Note: the PDK is modified. The flow below ran on IHP SG13G2 with a modified .lib file, in which the cells' delays, pin capacitances and power were randomly rescaled. The results are therefore not those of the original IHP SG13G2. The other PDK files (.lef, .gds, wire RC) are unchanged.

<file path="config.mk">
export PLATFORM = ihp-sg13g2
export DESIGN_NAME = pipe_reg_hs
export DESIGN_NICKNAME = d
export VERILOG_FILES = /design/src/rtl/pipe_reg_hs.sv
export SDC_FILE = /design/constraint.sdc
export NUM_CORES = 1
export LEC_CHECK = 0
export BUFFER_PORTS_ARGS = -buffer_cell sg13g2_buf_4
export CORE_AREA = 18 18 134 137
export DETAILED_ROUTE_END_ITERATION = 8
export DIE_AREA = 0 0 152 155
export LIB_FILES = /design/modified/sg13g2_stdcell_typ_1p20V_25C.lib
export SLEW_MARGIN = 30
export SYNTH_ARGS = -nofsm -noshare
export SYNTH_HDL_FRONTEND = slang
export SYNTH_SLANG_ARGS = --single-unit
</file>
<file path="constraint.sdc">
create_clock -name clk -period 0.8 [get_ports clk]
set_input_delay 0.12 -clock clk [delete_from_list [all_inputs] [get_ports clk]]
set_output_delay 0.12 -clock clk [all_outputs]
set_load 0.1 [all_outputs]
</file>
<file path="src/rtl/pipe_reg_hs.sv">
// pipe_reg_hs: elastic valid/ready register chain with flush and occupancy count.
// Define PIPE_REG_HS_SKID_EN to add a 2-entry input skid so that in_ready comes straight from a flop.
module pipe_reg_hs #(
  parameter int DATA_WIDTH = 32,
  parameter int STAGES = 2
`ifdef PIPE_REG_HS_SKID_EN
  , localparam int CNT_W = $clog2(STAGES+3)
`else
  , localparam int CNT_W = $clog2(STAGES+1)
`endif
) (
  input  logic                  clk,
  input  logic                  rst_n,
  input  logic                  flush,
  input  logic                  in_valid,
  output logic                  in_ready,
  input  logic [DATA_WIDTH-1:0] in_data,
  output logic                  out_valid,
  input  logic                  out_ready,
  output logic [DATA_WIDTH-1:0] out_data,
  output logic [CNT_W-1:0]      occupancy
);
  logic [STAGES-1:0] v_q, v_d, adv;
  logic [DATA_WIDTH-1:0] d_q [STAGES];
  logic [DATA_WIDTH-1:0] d_d [STAGES];
  logic s0_v;
  logic [DATA_WIDTH-1:0] s0_d;
  // a stage advances when the output drains or any stage at or after it is empty
  always_comb begin
    adv = '0;
    for (int k = 0; k < STAGES; k++) adv[k] = out_ready | (|(~v_q >> k));
  end
  for (genvar i = 0; i < STAGES; i++) begin : g_st
    logic uv;
    logic [DATA_WIDTH-1:0] ud;
    if (i == 0) begin : g_head
      assign uv = s0_v;
      assign ud = s0_d;
    end else begin : g_body
      assign uv = v_q[i-1];
      assign ud = d_q[i-1];
    end
    assign v_d[i] = flush ? 1'b0 : (adv[i] ? uv : v_q[i]);
    assign d_d[i] = (adv[i] && uv) ? ud : d_q[i];
  end
  always_ff @(posedge clk or negedge rst_n) begin
    if (!rst_n) begin
      v_q <= '0;
      d_q <= '{default: '0};
    end else begin
      v_q <= v_d;
      d_q <= d_d;
    end
  end
  assign out_valid = v_q[STAGES-1];
  assign out_data  = d_q[STAGES-1];
`ifdef PIPE_REG_HS_SKID_EN
  logic [DATA_WIDTH-1:0] sk_q [2];
  logic [DATA_WIDTH-1:0] sk_d [2];
  logic [1:0] sn_q, sn_d;
  logic rdy_q, acc;
  assign acc  = in_valid & rdy_q;
  assign s0_v = (sn_q != 2'd0) | acc;
  assign s0_d = (sn_q != 2'd0) ? sk_q[0] : in_data;
  // held entries feed stage 0 first; a fresh beat bypasses only when the skid is empty
  always_comb begin
    sk_d = sk_q;
    sn_d = sn_q;
    if (sn_q != 2'd0 && adv[0]) begin
      sk_d[0] = sk_q[1];
      sn_d = sn_q - 2'd1;
    end
    if (acc && !(sn_q == 2'd0 && adv[0])) begin
      sk_d[sn_d[0]] = in_data;
      sn_d = sn_d + 2'd1;
    end
    if (flush) sn_d = 2'd0;
  end
  always_ff @(posedge clk or negedge rst_n) begin
    if (!rst_n) begin
      sk_q  <= '{default: '0};
      sn_q  <= 2'd0;
      rdy_q <= 1'b1;
    end else begin
      sk_q  <= sk_d;
      sn_q  <= sn_d;
      rdy_q <= sn_d != 2'd2;
    end
  end
  assign in_ready  = rdy_q;
  assign occupancy = CNT_W'($countones(v_q)) + CNT_W'(sn_q);
`else
  assign s0_v      = in_valid;
  assign s0_d      = in_data;
  assign in_ready  = adv[0];
  assign occupancy = CNT_W'($countones(v_q));
`endif
endmodule

</file>
<file path="ihp-sg13g2_excerpts/config.mk">
# Excerpt of ihp-sg13g2/config.mk
# The design's config.mk overrides what is set with ?=.
export DONT_USE_CELLS += \
sg13g2_lgcp_1 \
sg13g2_sighold \
sg13g2_slgcp_1 \
sg13g2_dfrbp_2
export CORE_MARGIN ?= 17.5
export PLACE_DENSITY ?= 0.65
export MIN_ROUTING_LAYER    ?= Metal2
export MAX_ROUTING_LAYER    ?= Metal5
</file>
<file path="ihp-sg13g2_excerpts/tech.lef">
# Excerpt of ihp-sg13g2/lef/sg13g2_tech.lef
LAYER Metal2
  TYPE ROUTING ;
  DIRECTION VERTICAL ;
  PITCH 0.48 ;
  WIDTH 0.20 ;
END Metal2
LAYER Metal3
  TYPE ROUTING ;
  DIRECTION HORIZONTAL ;
  PITCH 0.42 ;
  WIDTH 0.20 ;
END Metal3
LAYER Metal4
  TYPE ROUTING ;
  DIRECTION VERTICAL ;
  PITCH 0.48 ;
  WIDTH 0.20 ;
END Metal4
LAYER Metal5
  TYPE ROUTING ;
  DIRECTION HORIZONTAL ;
  PITCH 0.42 ;
  WIDTH 0.20 ;
END Metal5
# Excerpt of ihp-sg13g2/lef/sg13g2_stdcell.lef
SITE CoreSite
  CLASS CORE ;
  SIZE 0.48 BY 3.78 ;
END CoreSite
</file>
<file path="ihp-sg13g2_excerpts/setRC.tcl">
# Excerpt of ihp-sg13g2/setRC.tcl
# Resistance in kohm and capacitance in pF, per um of wire. Final timing uses extracted values instead.
set_layer_rc -layer Metal2 -resistance 2.53519E-03 -capacitance 1.69121E-04
set_layer_rc -layer Metal3 -resistance 1.54329E-03 -capacitance 1.82832E-04
set_layer_rc -layer Metal4 -resistance 6.31424E-04 -capacitance 1.66454E-04
set_layer_rc -layer Metal5 -resistance 6.84051E-04 -capacitance 8.57431E-05
set_wire_rc -signal -resistance 2.07259E-03 -capacitance 1.73072E-04
set_wire_rc -clock -resistance 2.48603E-03 -capacitance 1.44812E-04
</file>
<file path="ihp-sg13g2_excerpts/modified/cells.lib">
/* modified .lib (not the original values) */
/* An excerpt, not the whole library; the values are the modified ones that the flow read. It holds,
   for a selection of cell families, the type with the most total area after synthesis (run 1). Some
   cells of the worst setup path after synthesis (run 1) are included. Some of that path's arcs have
   their delay table, with only the index points near the path's slews and loads. Where several
   tables fit an arc's edges, the slowest sets its delay; tables that set no delay on this path are
   left out. The other tables are samples, cut to their first index points. Everything else is left
   out. */
/* /design/modified/sg13g2_stdcell_typ_1p20V_25C.lib (modified) */
library (sg13g2_stdcell_typ_1p20V_25C) {
  delay_model : table_lookup;
  capacitive_load_unit (1,pf);
  leakage_power_unit : "1pW";
  time_unit : "1ns";
  voltage_unit : "1V";
  nom_voltage : 1.2;
  power_lut_template (POWER_7x7ds1) {
    variable_1 : input_transition_time;
    variable_2 : total_output_net_capacitance;
  }
  lu_table_template (TIMING_DELAY_7x7ds1) {
    variable_1 : input_net_transition;
    variable_2 : total_output_net_capacitance;
  }
  power_lut_template (passive_POWER_7x1ds1) {
    variable_1 : input_transition_time;
  }
  cell (sg13g2_a21oi_1) {
    area : 9.072;
    cell_leakage_power : 141.951;
    pin (Y) {
      direction : "output";
      function : "!((A1*A2)+B1)";
      max_capacitance : 0.3;
      timing () {
        related_pin : "A1";
        timing_sense : negative_unate;
        timing_type : combinational;
        cell_rise (TIMING_DELAY_7x7ds1) {
          index_1 ("0.0186, 0.0966");
          index_2 ("0.001, 0.0234, 0.039");
          values ( \
            "0.0403428, 0.153685, 0.231113", \
            "0.0624771, 0.181599, 0.259392" \
          );
        }
      }
    }
    pin (A1) {
      direction : "input";
      capacitance : 0.00244128;
    }
    pin (A2) {
      direction : "input";
      capacitance : 0.00247009;
    }
    pin (B1) {
      direction : "input";
      capacitance : 0.00233141;
    }
  }
  cell (sg13g2_and2_1) {
    area : 9.072;
    cell_leakage_power : 165.132;
    pin (X) {
      direction : "output";
      function : "(A*B)";
      max_capacitance : 0.3;
      timing () {
        related_pin : "A";
        timing_sense : positive_unate;
        timing_type : combinational;
        cell_rise (TIMING_DELAY_7x7ds1) {
          index_1 ("0.0186, 0.0966, 0.174");
          index_2 ("0.001, 0.0234, 0.039");
          values ( \
            "0.0603307, 0.122925, 0.162694", \
            "0.0896234, 0.153103, 0.192804", \
            "0.108846, 0.173077, 0.212984" \
          );
        }
      }
    }
    pin (A) {
      direction : "input";
      capacitance : 0.00185607;
    }
    pin (B) {
      direction : "input";
      capacitance : 0.00185137;
    }
  }
  cell (sg13g2_buf_8) {
    area : 23.5872;
    cell_leakage_power : 699.617;
    pin (X) {
      direction : "output";
      function : "A";
      max_capacitance : 2.4;
      timing () {
        related_pin : "A";
        timing_sense : positive_unate;
        timing_type : combinational;
        cell_rise (TIMING_DELAY_7x7ds1) {
          index_1 ("0.0966, 0.174, 0.3294, 0.6408");
          index_2 ("0.001, 0.1872");
          values ( \
            "0.0665117, 0.119063", \
            "0.083976, 0.137922", \
            "0.109229, 0.166344", \
            "0.144048, 0.207947" \
          );
        }
      }
      internal_power () {
        related_pin : "A";
        rise_power (POWER_7x7ds1) {
          index_1 ("0.0186, 0.0966");
          index_2 ("0.001, 0.1872, 0.312");
          values ( \
            "0.0232508, 0.0259099, 0.0260445", \
            "0.0227928, 0.0246328, 0.025269" \
          );
        }
      }
    }
    pin (A) {
      direction : "input";
      capacitance : 0.00693828;
    }
  }
  cell (sg13g2_dfrbpq_1) {
    area : 48.9888;
    cell_leakage_power : 658.566;
    pin (Q) {
      direction : "output";
      function : "IQ";
      max_capacitance : 0.3;
      timing () {
        related_pin : "CLK";
        timing_sense : non_unate;
        timing_type : rising_edge;
        cell_rise (TIMING_DELAY_7x7ds1) {
          index_1 ("0.0186, 0.0966, 0.174");
          index_2 ("0.0648, 0.108, 0.18");
          values ( \
            "0.306435, 0.415218, 0.59647", \
            "0.340928, 0.449783, 0.63115", \
            "0.364157, 0.472978, 0.654273" \
          );
        }
      }
    }
    pin (CLK) {
      direction : "input";
      capacitance : 0.00288047;
      internal_power () {
        rise_power (passive_POWER_7x1ds1) {
          index_1 ("0.0186, 0.0966");
          values ( \
            "0.00839557, 0.00810198" \
          );
        }
      }
    }
    pin (D) {
      direction : "input";
      capacitance : 0.0014764;
    }
    pin (RESET_B) {
      direction : "input";
      capacitance : 0.00529013;
    }
    ff (IQ,IQN) {
      clear : "RESET_B'";
      clocked_on : "CLK";
      next_state : "D";
    }
  }
  cell (sg13g2_inv_1) {
    area : 5.4432;
    cell_leakage_power : 71.1936;
    pin (Y) {
      direction : "output";
      function : "!(A)";
      max_capacitance : 0.3;
      timing () {
        related_pin : "A";
        timing_sense : negative_unate;
        timing_type : combinational;
        cell_rise (TIMING_DELAY_7x7ds1) {
          index_1 ("0.0186, 0.0966");
          index_2 ("0.001, 0.0234, 0.039");
          values ( \
            "0.0228268, 0.0942356, 0.142232", \
            "0.0442151, 0.141391, 0.1913" \
          );
        }
      }
    }
    pin (A) {
      direction : "input";
      capacitance : 0.00243733;
    }
  }
  cell (sg13g2_mux2_1) {
    area : 18.144;
    cell_leakage_power : 532.092;
    pin (X) {
      direction : "output";
      function : "(!S*A0)+(S*A1)";
      max_capacitance : 0.3;
      timing () {
        related_pin : "S";
        timing_sense : negative_unate;
        timing_type : combinational;
        when : "(A0 * !A1)";
        cell_fall (TIMING_DELAY_7x7ds1) {
          index_1 ("0.0186, 0.0966");
          index_2 ("0.001, 0.0234");
          values ( \
            "0.0900946, 0.133045", \
            "0.111795, 0.154698" \
          );
        }
      }
      internal_power () {
        related_pin : "S";
        rise_power (POWER_7x7ds1) {
          index_1 ("0.0186, 0.0966");
          index_2 ("0.001, 0.0234, 0.039");
          values ( \
            "0.00862293, 0.0089845, 0.00901063", \
            "0.00853616, 0.00887939, 0.00893487" \
          );
        }
      }
    }
    pin (A0) {
      direction : "input";
      capacitance : 0.0020298;
    }
    pin (A1) {
      direction : "input";
      capacitance : 0.00210577;
    }
    pin (S) {
      direction : "input";
      capacitance : 0.00368673;
    }
  }
  cell (sg13g2_nand2_2) {
    area : 10.8864;
    pin (Y) {
      direction : "output";
      function : "!(A*B)";
      max_capacitance : 0.6;
      timing () {
        related_pin : "B";
        timing_sense : negative_unate;
        timing_type : combinational;
        cell_rise (TIMING_DELAY_7x7ds1) {
          index_1 ("0.6408, 1.263, 2.5074");
          index_2 ("0.001, 0.0468");
          values ( \
            "0.10098, 0.313257", \
            "0.12255, 0.418872", \
            "0.140667, 0.549304" \
          );
        }
      }
    }
    pin (A) {
      direction : "input";
      capacitance : 0.00441738;
    }
    pin (B) {
      direction : "input";
      capacitance : 0.00451337;
    }
  }
  cell (sg13g2_nand3b_1) {
    area : 12.7008;
    cell_leakage_power : 135.869;
    pin (Y) {
      direction : "output";
      function : "!(!A_N*B*C)";
      max_capacitance : 0.3;
      timing () {
        related_pin : "B";
        timing_sense : negative_unate;
        timing_type : combinational;
        cell_fall (TIMING_DELAY_7x7ds1) {
          index_1 ("0.174, 0.3294, 0.6408");
          index_2 ("0.0648, 0.108");
          values ( \
            "0.52788, 0.796626", \
            "0.595906, 0.865945", \
            "0.720515, 1.003" \
          );
        }
      }
    }
    pin (A_N) {
      direction : "input";
      capacitance : 0.00175582;
    }
    pin (B) {
      direction : "input";
      capacitance : 0.00234874;
    }
    pin (C) {
      direction : "input";
      capacitance : 0.00236197;
    }
  }
  cell (sg13g2_xor2_1) {
    area : 14.5152;
    cell_leakage_power : 373.33;
    pin (X) {
      direction : "output";
      function : "(A^B)";
      max_capacitance : 0.3;
      timing () {
        related_pin : "A";
        timing_sense : non_unate;
        timing_type : combinational;
        cell_rise (TIMING_DELAY_7x7ds1) {
          index_1 ("0.0186, 0.0966");
          index_2 ("0.001, 0.0234");
          values ( \
            "0.0422829, 0.13728", \
            "0.0628845, 0.161112" \
          );
        }
      }
    }
    pin (A) {
      direction : "input";
      capacitance : 0.00488348;
    }
    pin (B) {
      direction : "input";
      capacitance : 0.00436527;
    }
  }
}
</file>
(results with the modified .lib)
The excerpt's cells in the synthesized netlist (run 1) --
Instances and area:
- dfrbpq_1 | count 66, area of all instances 3233.3 um2
- mux2_1 | count 62, area of all instances 1124.9 um2
- buf_8 | count 3, area of all instances 70.8 um2
- a21oi_1 | count 2, area of all instances 18.1 um2
- xor2_1 | count 1, area of all instances 14.5 um2
- nand3b_1 | count 1, area of all instances 12.7 um2
- inv_1 | count 2, area of all instances 10.9 um2
- nand2_2 | count 1, area of all instances 10.9 um2
- and2_1 | count 1, area of all instances 9.1 um2
- types not in the excerpt (4) | count 7, area of all instances 83.5 um2
- total | count 146, area of all instances 4588.6 um2

Cell delays on the worst setup path before layout (run 1) --
OpenSTA, ideal clock, no wires.
Start of the path: kind register to register, launch clock arrival 0.0000 ns
Arcs:
- dfrbpq_1 | pins CLK -> Q, transitions rise -> rise, slew at the input 0.0000 ns, output load 0.1112 pF, cell delay 0.4151 ns
- nand3b_1 | pins B -> Y, transitions rise -> fall, slew at the input 0.4143 ns, output load 0.1068 pF, cell delay 0.8954 ns
- nand2_2 | pins B -> Y, transitions fall -> rise, slew at the input 0.9220 ns, output load 0.0286 pF, cell delay 0.2615 ns
- buf_8 | pins A -> X, transitions rise -> rise, slew at the input 0.2295 ns, output load 0.0372 pF, cell delay 0.1037 ns
- mux2_1 | pins S -> X, transitions rise -> fall, slew at the input 0.0292 ns, output load 0.0015 pF, cell delay 0.0940 ns
At the end point: arrival 1.7698 ns, required time 0.6928 ns, setup slack -1.0770 ns

(results with the modified .lib)
==> results of run 1 <==
## power breakdown
part | internal [mW] | switching (mW)
sequential | 3.85 | 0.161
combinational | 0.586 | 1.52
clock | 1.33 | 0.906
total | 5.77 | 2.59
## area by class of cell
type                       count  area, um2
inverter                       2       10.9
clock buffer                  31        595
multi-input combinational     72       1250
fill                         752       7130
timing repair buffer         105       1340
sequential                    66       3240
## layer usage
layer	part of all wire, %	track usage (%)
Metal2	55	12.5
Metal3	45	8.40
Metal4	0.32	0
Metal5	0	0
## per-stage QoR
stage                     instance area [um2]  hold slack [ns]  setup TNS, ns
after floorplan                          4590            0.167         -27.63
after global placement                   5760            0.221              0
after detailed placement                 5760            0.223              0
after CTS                                6380          0.00327              0
after global routing                     6430           0.0213              0
final                                    6430           0.0470              0
## layout by cell type, fill, tap and decap left out
master	instances
nand2_2	1
dlygate4sd3_1	1
dfrbpq_2	1
mux2_1	62
a21oi_1	2
nand2_1	1
nand2b_1	1
xor2_1	1
buf_2	12
buf_4	86
nand3b_1	1
buf_1	19
and2_1	1
buf_8	18
inv_1	2
dfrbpq_1	65
mux2_2	2
## how the worst min path moves through the flow
stage / endpoint / slack [ns]
after global placement: v_q[0] / 0.22
after floorplan: v_q[1] / 0.17
after detailed placement: v_q[1] / 0.22
final: g_st[1].ud[26] / 0.05
after global routing: g_st[1].ud[26] / 0.02
after CTS: v_q[1] / 0.003
## state kept, by name, summed over array words and instances (netlist names)
signal,flops
g_st.ud,32
out_data,32
v_q,2
## timing repair
item | in CTS | in global routing
setup buffers | 1 | 2
resized for setup | 1 | 6
endpoints found under the hold margin | 0 | 1
setup endpoints to repair | 2 | 23
hold buffers | 0 | 1
pin swaps | 1 | 2
## cells by family (layout without fill, tap and decap cells)
kind of cell	Yosys count	in the layout	share of synthesized area, %
flops	66	66	70.5
mux	64	64	25.4
simple gates	5	5	1.07
buf+inv	8	138	2.37
compound gates	2	2	0.395
xor+xnor	1	1	0.316
## worst max-delay path, delay by kind of cell, from the launching register on
family	cells	cell delay, ns
and+or+nand+nor	1	0.09
buffers and inverters	2	0.18
DFF	1	0.16
==> flow_summary.yaml, run 1 <==
yosys:
  netlist_area_um2: 4590
  synth.top_cells.by_count: "dfrbpq_1, mux2_1, buf_2, buf_8"
  synth_ff_type: "dfrbpq_1"
  synth_top_cell_area_share_pct: 70.5
  ys_ff_latch: 66
  syn_nets: 183
  yosysUniqueCellTypes: 13
  ys_seq_area_share_pct: 70.5
  synth_area_leaders: "dfrbpq_1, mux2_1, buf_8"
  synth.most_common_cell: "dfrbpq_1"
  yosys_warnings: 1
  synthCells: 146
  syn_avg_cell_area_um2: 31.4
  synth_largest_area_cell: "dfrbpq_1"
final_layout:
  fin_cells: 276
  fin_util_pct: 47.4
  drive_gt1_share_pct: 43.5
  area_growth_pct: 40.1
  antenna_cells: 0
  nNetsFinal: 301
pwr:
  p_total_mw: 8.37
  ir_worst_vdd_uv: 12500
  p_leak_nw: 544
  powerDensity_nw_per_um2: 1300
floorplanning:
  fp.coreArea_um2: 13600
  io_pins: 73
  nWellTaps: 0
  num_rows: 31
  start_util_pct: 33.9
  die_h_um: 155
  fp.dieArea_um2: 23600
  die_w_um: 152
clock_network:
  cts_made_buffers: 17
  root_buffer: "buf_4"
  cts_tree: "built"
  clk_latency_ns: 0.21
  clock-sinks: 66
  clockBufferDepth: 2
  clk_pin_slew_ns: 0.02
  htreeDepth: 4
route:
  ant_nets: 0
  metal4_length_um: 26
  drtIter0Drc: 48
  num_vias: 1457
  wl_metal3_mm: 3.72
  drc: 0
  drt-metal2-wl_mm: 4.48
  firstDrtPassIters: 3
  wire_per_inst_um: 29.8
  viasPerCell: 5.28
  wl_mm: 8.23
worst_hold_path:
  hold_depth: 2
  hold_start: "in_data[26]"
  hold_class: "in -> reg"
critical_path:
  r2r_start: "v_q[1]"
  reg2reg_depth: 6
  crit_path_start_kind: "flop"
  timing.rr.end: "g_st[1].ud[1]"
  ff2ff_setup_slack_ns: 0.06
  slowest_stage: "dfrbpq_1"
  crit_path_end_kind: "primary output"
  cp_cell_sequence: "buf_2 -> and2_1 -> buf_4"
  worstPathArrival_ns: 0.64
  cp_slowest_stage_delay_ns: 0.16
  cp-startpoint: "v_q[0]"
  path_max_fanout: 4
  critPathKind: "reg -> out"
  endpoint: "occupancy[1]"
  crit_required_ns: 0.68
global_route:
  antenna_found_initial: 0
  grt_pass1_vias: 1689
  grt_use_total_pct: 5.09
  grt_max_degree: 17
  grt_pass1_wl_mm: 12.6
  grt_overflow: 0
timing:
  period_share_pct: 94.6
  clock.fmax_mhz: 1320
  rsz0062_at_grt: "false"
  drv_fanout: 1
  min_period_ns: 0.757
  clock_skew_ns: 0.00444
  setup_ws_ns: 0.0434
  finalSetupViolCount: 0
  maxSlewViolCount: 0
  finalHoldViolCount: 0
  max_slew.worst_pin.slew_ns: 0.153
  relSlewSlack_pct: 93.9
placed_design:
  gp_congestion: 0.524
  io_buffers: 72
  dp_cells: 241
  place_hpwl_mm: 6.40
  place_ws_ns: 0.0355
status:
  violations: "max-fanout violations"
  status: "finished with violations"
flow_run:
  maxCapViolCount: 0
Power figures use the tool's default switching activity.
==> inputs of run 2 (changes only) <==
==> constraint.sdc (replaced) <==
create_clock -name clk -period 0.8 [get_ports clk]
set_input_delay 0.08 -clock clk [delete_from_list [all_inputs] [get_ports clk]]
set_output_delay 0.08 -clock clk [all_outputs]
set_load 0.1 [all_outputs]
(results with the modified .lib)
==> flow_summary.yaml, run 2 (synthesized netlist as in run 1, its figures left out) <==
route:
  viasPerCell: 5.17
  num_vias: 1531
  ant_nets: 0
  wire_per_inst_um: 28.9
  wl_mm: 8.56
  firstDrtPassIters: 4
  drtIter0Drc: 72
  drc: 0
critical_path:
  ff2ff_setup_slack_ns: 0.04
  reg2reg_depth: 6
  crit_required_ns: 0.90
  critPathKind: "reg -> reg"
  crit_path_end_kind: "flop"
  worstPathArrival_ns: 0.86
  timing.rr.end: "g_st[1].ud[27]"
  crit_path_start_kind: "flop"
  r2r_start: "v_q[1]"
  path_max_fanout: 6
floorplanning:
  fp.dieArea_um2: 23600
  fp.coreArea_um2: 13600
  io_pins: 73
  num_rows: 31
  die_w_um: 152
  start_util_pct: 33.9
  nWellTaps: 0
  die_h_um: 155
worst_hold_path:
  hold_start: "in_data[4]"
  hold_class: "in -> reg"
  hold_end: "g_st[1].ud[4]"
  hold_depth: 2
clock_network:
  clk_latency_ns: 0.21
  clock-sinks: 66
  cts_tree: "built"
  htreeDepth: 4
  root_buffer: "buf_4"
  clockBufferDepth: 2
  cts_made_buffers: 17
  clk_pin_slew_ns: 0.02
timing:
  finalSetupViolCount: 0
  finalHoldViolCount: 0
  max_slew.worst_pin.slew_ns: 0.133
  min_period_ns: 0.756
  clock.fmax_mhz: 1320
  maxSlewViolCount: 0
  relSlewSlack_pct: 94.7
  drv_fanout: 1
  clock_skew_ns: 0.00335
  setup_tns_ns: 0
  rsz0062_at_grt: "false"
  period_share_pct: 94.6
pwr:
  p_comb_share_pct: 25.5
  pwr-share-clk_pct: 26.9
  powerDensity_nw_per_um2: 1240
  ir_worst_vdd_uv: 43900
  p_int_mw: 5.81
  switching_share_pct: 31.2
  seq_power_share_pct: 47.6
  p_leak_nw: 532
  switchingPower_mw: 2.64
final_layout:
  final_common_cell: "buf_4"
  fin_cells: 296
  drive_gt1_share_pct: 40.5
  final_cell_mix: "buf_4, dfrbpq_1, mux2_1"
  antenna_cells: 0
  fillers: 713
  nNetsFinal: 321
  area_growth_pct: 48.5
placed_design:
  dp_cells: 236
  gp_congestion: 0.526
  io_buffers: 72
  place_hpwl_mm: 6.42
global_route:
  grt_pass1_wl_mm: 12.9
  grt_use_total_pct: 5.18
  grt_max_degree: 17
  grt_pass1_vias: 1808
  antenna_found_initial: 0
  grt_overflow: 0
status:
  violations: "max-fanout violations"
  status: "finished with violations"
flow_run:
  maxCapViolCount: 0
==> run 2: cell count changes in the layout (fill, tap and decap cells not counted) <==
| cell | before | now |
|---|---|---|
| dlygate4sd3_1 | 1 | 28 |
| buf_1 | 19 | 12 |
| buf_2 | 12 | 13 |
| buf_4 | 86 | 85 |
==> run 2: cell type report <==
type / instances / area [um2] / area share [%]
Timing Repair Buffer: 125 / 1730 / 25.3
Clock buffer: 31 / 595 / 8.74
Inverter: 2 / 10.9 / 0.160
Sequential cell: 66 / 3240 / 47.5
Multi-Input combinational cell: 72 / 1250 / 18.3
==> run 2: what timing repair did <==
item | CTS | global route
setup buffers | 0 | 1
hold buffers | 10 | 18
hold endpoints to repair | 11 | 18
setup endpoints to repair | 0 | 21
resized for setup | 0 | 3
==> run 2: worst max-delay path, stage by stage, from the launching register on <==
cell and delay [ns]:
dfrbpq_2 0.18, nand3b_1 0.09, buf_2 0.07, nand2_2 0.05, buf_2 0.08, buf_2 0.08
mux2_1 0.11
==> run 2: worst max path at each step <==
stage / start / endpoint / slack, ns / cells past startpoint
global placement: v_q[1] / g_st[1].ud[9] / 0.07 / 4
finish: v_q[1] / g_st[1].ud[27] / 0.04 / 6
detailed placement: v_q[1] / g_st[1].ud[12] / 0.03 / 4
CTS: v_q[1] / g_st[1].ud[12] / 0.01 / 4
global route: v_q[1] / g_st[1].ud[27] / 0.003 / 6
floorplan: v_q[1] / g_st[1].ud[0] / -0.83 / 4
==> run 2: power groups by stage <==
stage | Clock [mW] | Combinational [mW] | Sequential, mW
after CTS | 2.34 | 2.15 | 4.03
final | 2.27 | 2.16 | 4.02
after global routing | 2.49 | 2.25 | 4.07
after floorplan | 0 | 0.378 | 5.22
after detailed placement | 0 | 2.12 | 4.04
after global placement | 0 | 2.10 | 4.04
==> run 2: stage by stage <==
step                cell area, um2  power, mW  setup slack [ns]  utilization (%)  hold slack [ns]
floorplan                     4590       5.60            -0.832                -            0.127
global placement              5730       6.14            0.0707             42.3            0.182
detailed placement            5730       6.16            0.0263             42.3            0.183
CTS                           6490       8.52            0.0131             47.9         0.000318
global route                  6810       8.81           0.00316             50.3         0.000372
finish                        6810       8.45            0.0435             50.3           0.0145
==> run 2: metal layers <==
layer	routed length [um]	vias to the layer above	share of wire, %	global-route usage [%]
Metal5	0	-	0	0
Metal2	4760	672	56	12.8
Metal4	0	0	0	0
Metal3	3800	0	44	8.46
Metal1	-	859	-	-
==> inputs of run 3 (changes only) <==
--- a/config.mk
+++ b/config.mk
@@ -6,10 +6,13 @@
 export NUM_CORES = 1
 export LEC_CHECK = 0
 export BUFFER_PORTS_ARGS = -buffer_cell sg13g2_buf_4
-export CORE_AREA = 18 18 134 137
+export CORE_AREA = 18 18 118 121
 export DETAILED_ROUTE_END_ITERATION = 8
-export DIE_AREA = 0 0 152 155
+export DIE_AREA = 0 0 136 139
+export HOLD_SLACK_MARGIN = 0.02
 export LIB_FILES = /design/modified/sg13g2_stdcell_typ_1p20V_25C.lib
+export PLACE_DENSITY = 0.76
+export RECOVER_POWER = 25
 export SLEW_MARGIN = 30
 export SYNTH_ARGS = -nofsm -noshare
 export SYNTH_HDL_FRONTEND = slang
(results with the modified .lib)
==> flow_summary.yaml, run 3 (synthesized netlist as in run 1, its figures left out) <==
route:
  viasPerCell: 5.20
  num_vias: 1592
  wl_mm: 8.50
  drtIter0Drc: 69
  drc: 0
  ant_nets: 0
  firstDrtPassIters: 4
  wire_per_inst_um: 27.8
worst_hold_path:
  hold_start: "out_ready"
  hold_depth: 3
  hold_end: "v_q[1]"
  hold_class: "in -> reg"
floorplanning:
  die_w_um: 136
  nWellTaps: 0
  fp.coreArea_um2: 10100
  io_pins: 73
  die_h_um: 139
  start_util_pct: 45.2
  num_rows: 27
  fp.dieArea_um2: 18900
final_layout:
  area_growth_pct: 51.4
  fin_util_pct: 68.5
  final_area_um2: 6950
  final_common_cell: "buf_4"
  fillers: 433
  drive_gt1_share_pct: 37.9
  antenna_cells: 0
  final_cell_mix: "buf_4, dfrbpq_1, mux2_1"
  nNetsFinal: 331
global_route:
  grt_overflow: 0
  antenna_found_initial: 0
  grt_pass1_vias: 1845
  grt_use_total_pct: 6.53
  grt_max_degree: 17
  grt_pass1_wl_mm: 13.0
pwr:
  p_leak_nw: 309
  ir_worst_vdd_uv: 8310
  switchingPower_mw: 2.64
  p_total_mw: 8.46
  p_int_mw: 5.83
  switching_share_pct: 31.2
  p_comb_share_pct: 25.8
  pwr-share-clk_pct: 26.7
  powerDensity_nw_per_um2: 1220
  seq_power_share_pct: 47.5
timing:
  clock_skew_ns: 0.00196
  drv_fanout: 1
  max_slew.worst_pin.slew_ns: 0.156
  period_share_pct: 95.2
  rsz0062_at_grt: "true"
  finalSetupViolCount: 0
  relSlewSlack_pct: 93.8
  setup_tns_ns: 0
  min_period_ns: 0.761
  maxSlewViolCount: 0
  setup_ws_ns: 0.0386
  finalHoldViolCount: 0
  clock.fmax_mhz: 1310
critical_path:
  reg2reg_depth: 5
  timing.rr.end: "g_st[1].ud[21]"
  worstPathArrival_ns: 0.68
  ff2ff_setup_slack_ns: 0.04
  crit_path_end_kind: "primary output"
  cp-startpoint: "v_q[1]"
  critPathKind: "reg -> out"
  crit_required_ns: 0.72
  path_max_fanout: 5
  crit_path_start_kind: "flop"
  r2r_start: "v_q[1]"
placed_design:
  place_ws_ns: 0.0286
  place_area_um2: 5740
  place_hpwl_mm: 6.20
  gp_congestion: 0.523
  io_buffers: 72
clock_network:
  cts_tree: "built"
  htreeDepth: 4
  clk_latency_ns: 0.21
  cts_made_buffers: 17
  root_buffer: "buf_4"
  clk_pin_slew_ns: 0.02
  clock-sinks: 66
  clockBufferDepth: 2
status:
  violations: "max-fanout violations"
  status: "finished with violations"
flow_run:
  maxCapViolCount: 0
## run 3: cell count changes in the layout (fill, tap and decap cells not counted)
cell           change
buf_1              +7
buf_2              -5
buf_4              +1
dlygate4sd3_1      +7
## run 3: metrics by stage
step / hold slack [ns] / instances
2_1_floorplan: 0.127 / 146
3_3_place_gp: 0.183 / 238
3_5_place_dp: 0.186 / 238
4_1_cts: 0.0224 / 303
5_1_grt: 0.0726 / 306
6_report: 0.0804 / 306
## run 3: cell type report
type / count / area (um2) / share of cell area, %
multi-input combinational: 72 / 1250 / 17.9
inverter: 2 / 10.9 / 0.157
sequential: 66 / 3240 / 46.6
timing repair buffer: 135 / 1860 / 26.8
clock buffer: 31 / 595 / 8.57
## run 3: power by group through the flow
stage | Combinational (mW) | Clock (mW) | Sequential, mW
after floorplan | 0.378 | 0 | 5.22
after global placement | 2.09 | 0 | 4.04
after detailed placement | 2.12 | 0 | 4.04
after CTS | 2.19 | 2.29 | 4.03
after global routing | 2.27 | 2.43 | 4.07
final | 2.18 | 2.26 | 4.02
## run 3: worst max-delay path by stage
stage,to,slack [ns],cells past startpoint
after floorplan,g_st[1].ud[0],-0.83,4
after global placement,g_st[1].ud[23],0.09,5
after detailed placement,g_st[1].ud[21],0.03,5
after CTS,in_ready,0.008,3
after global routing,g_st[1].ud[21],-0.004,5
final,in_ready,0.04,3
## run 3: critical path: stages, from the launching register on
cell	delay [ns]
dfrbpq_2	0.18
nand3b_1	0.13
buf_2	0.09
buf_8	0.07
## run 3: timing repair
item | 4_1_cts | 5_1_grt
hold buffers | 34 | 1
gates resized for setup | 0 | 6
setup buffers | 0 | 2
endpoints found under the hold margin | 34 | 1
endpoints found under the setup margin | 0 | 14
## run 3: routing by layer
metal / global-route usage [%] / up-vias / part of all wire [%] / wire [um]
Metal1: - / 882 / - / -
Metal2: 17.3 / 696 / 59 / 5020
Metal3: 9.56 / 14 / 40 / 3400
Metal4: 0 / 0 / 0.99 / 84
Metal5: 0 / - / 0 / 0
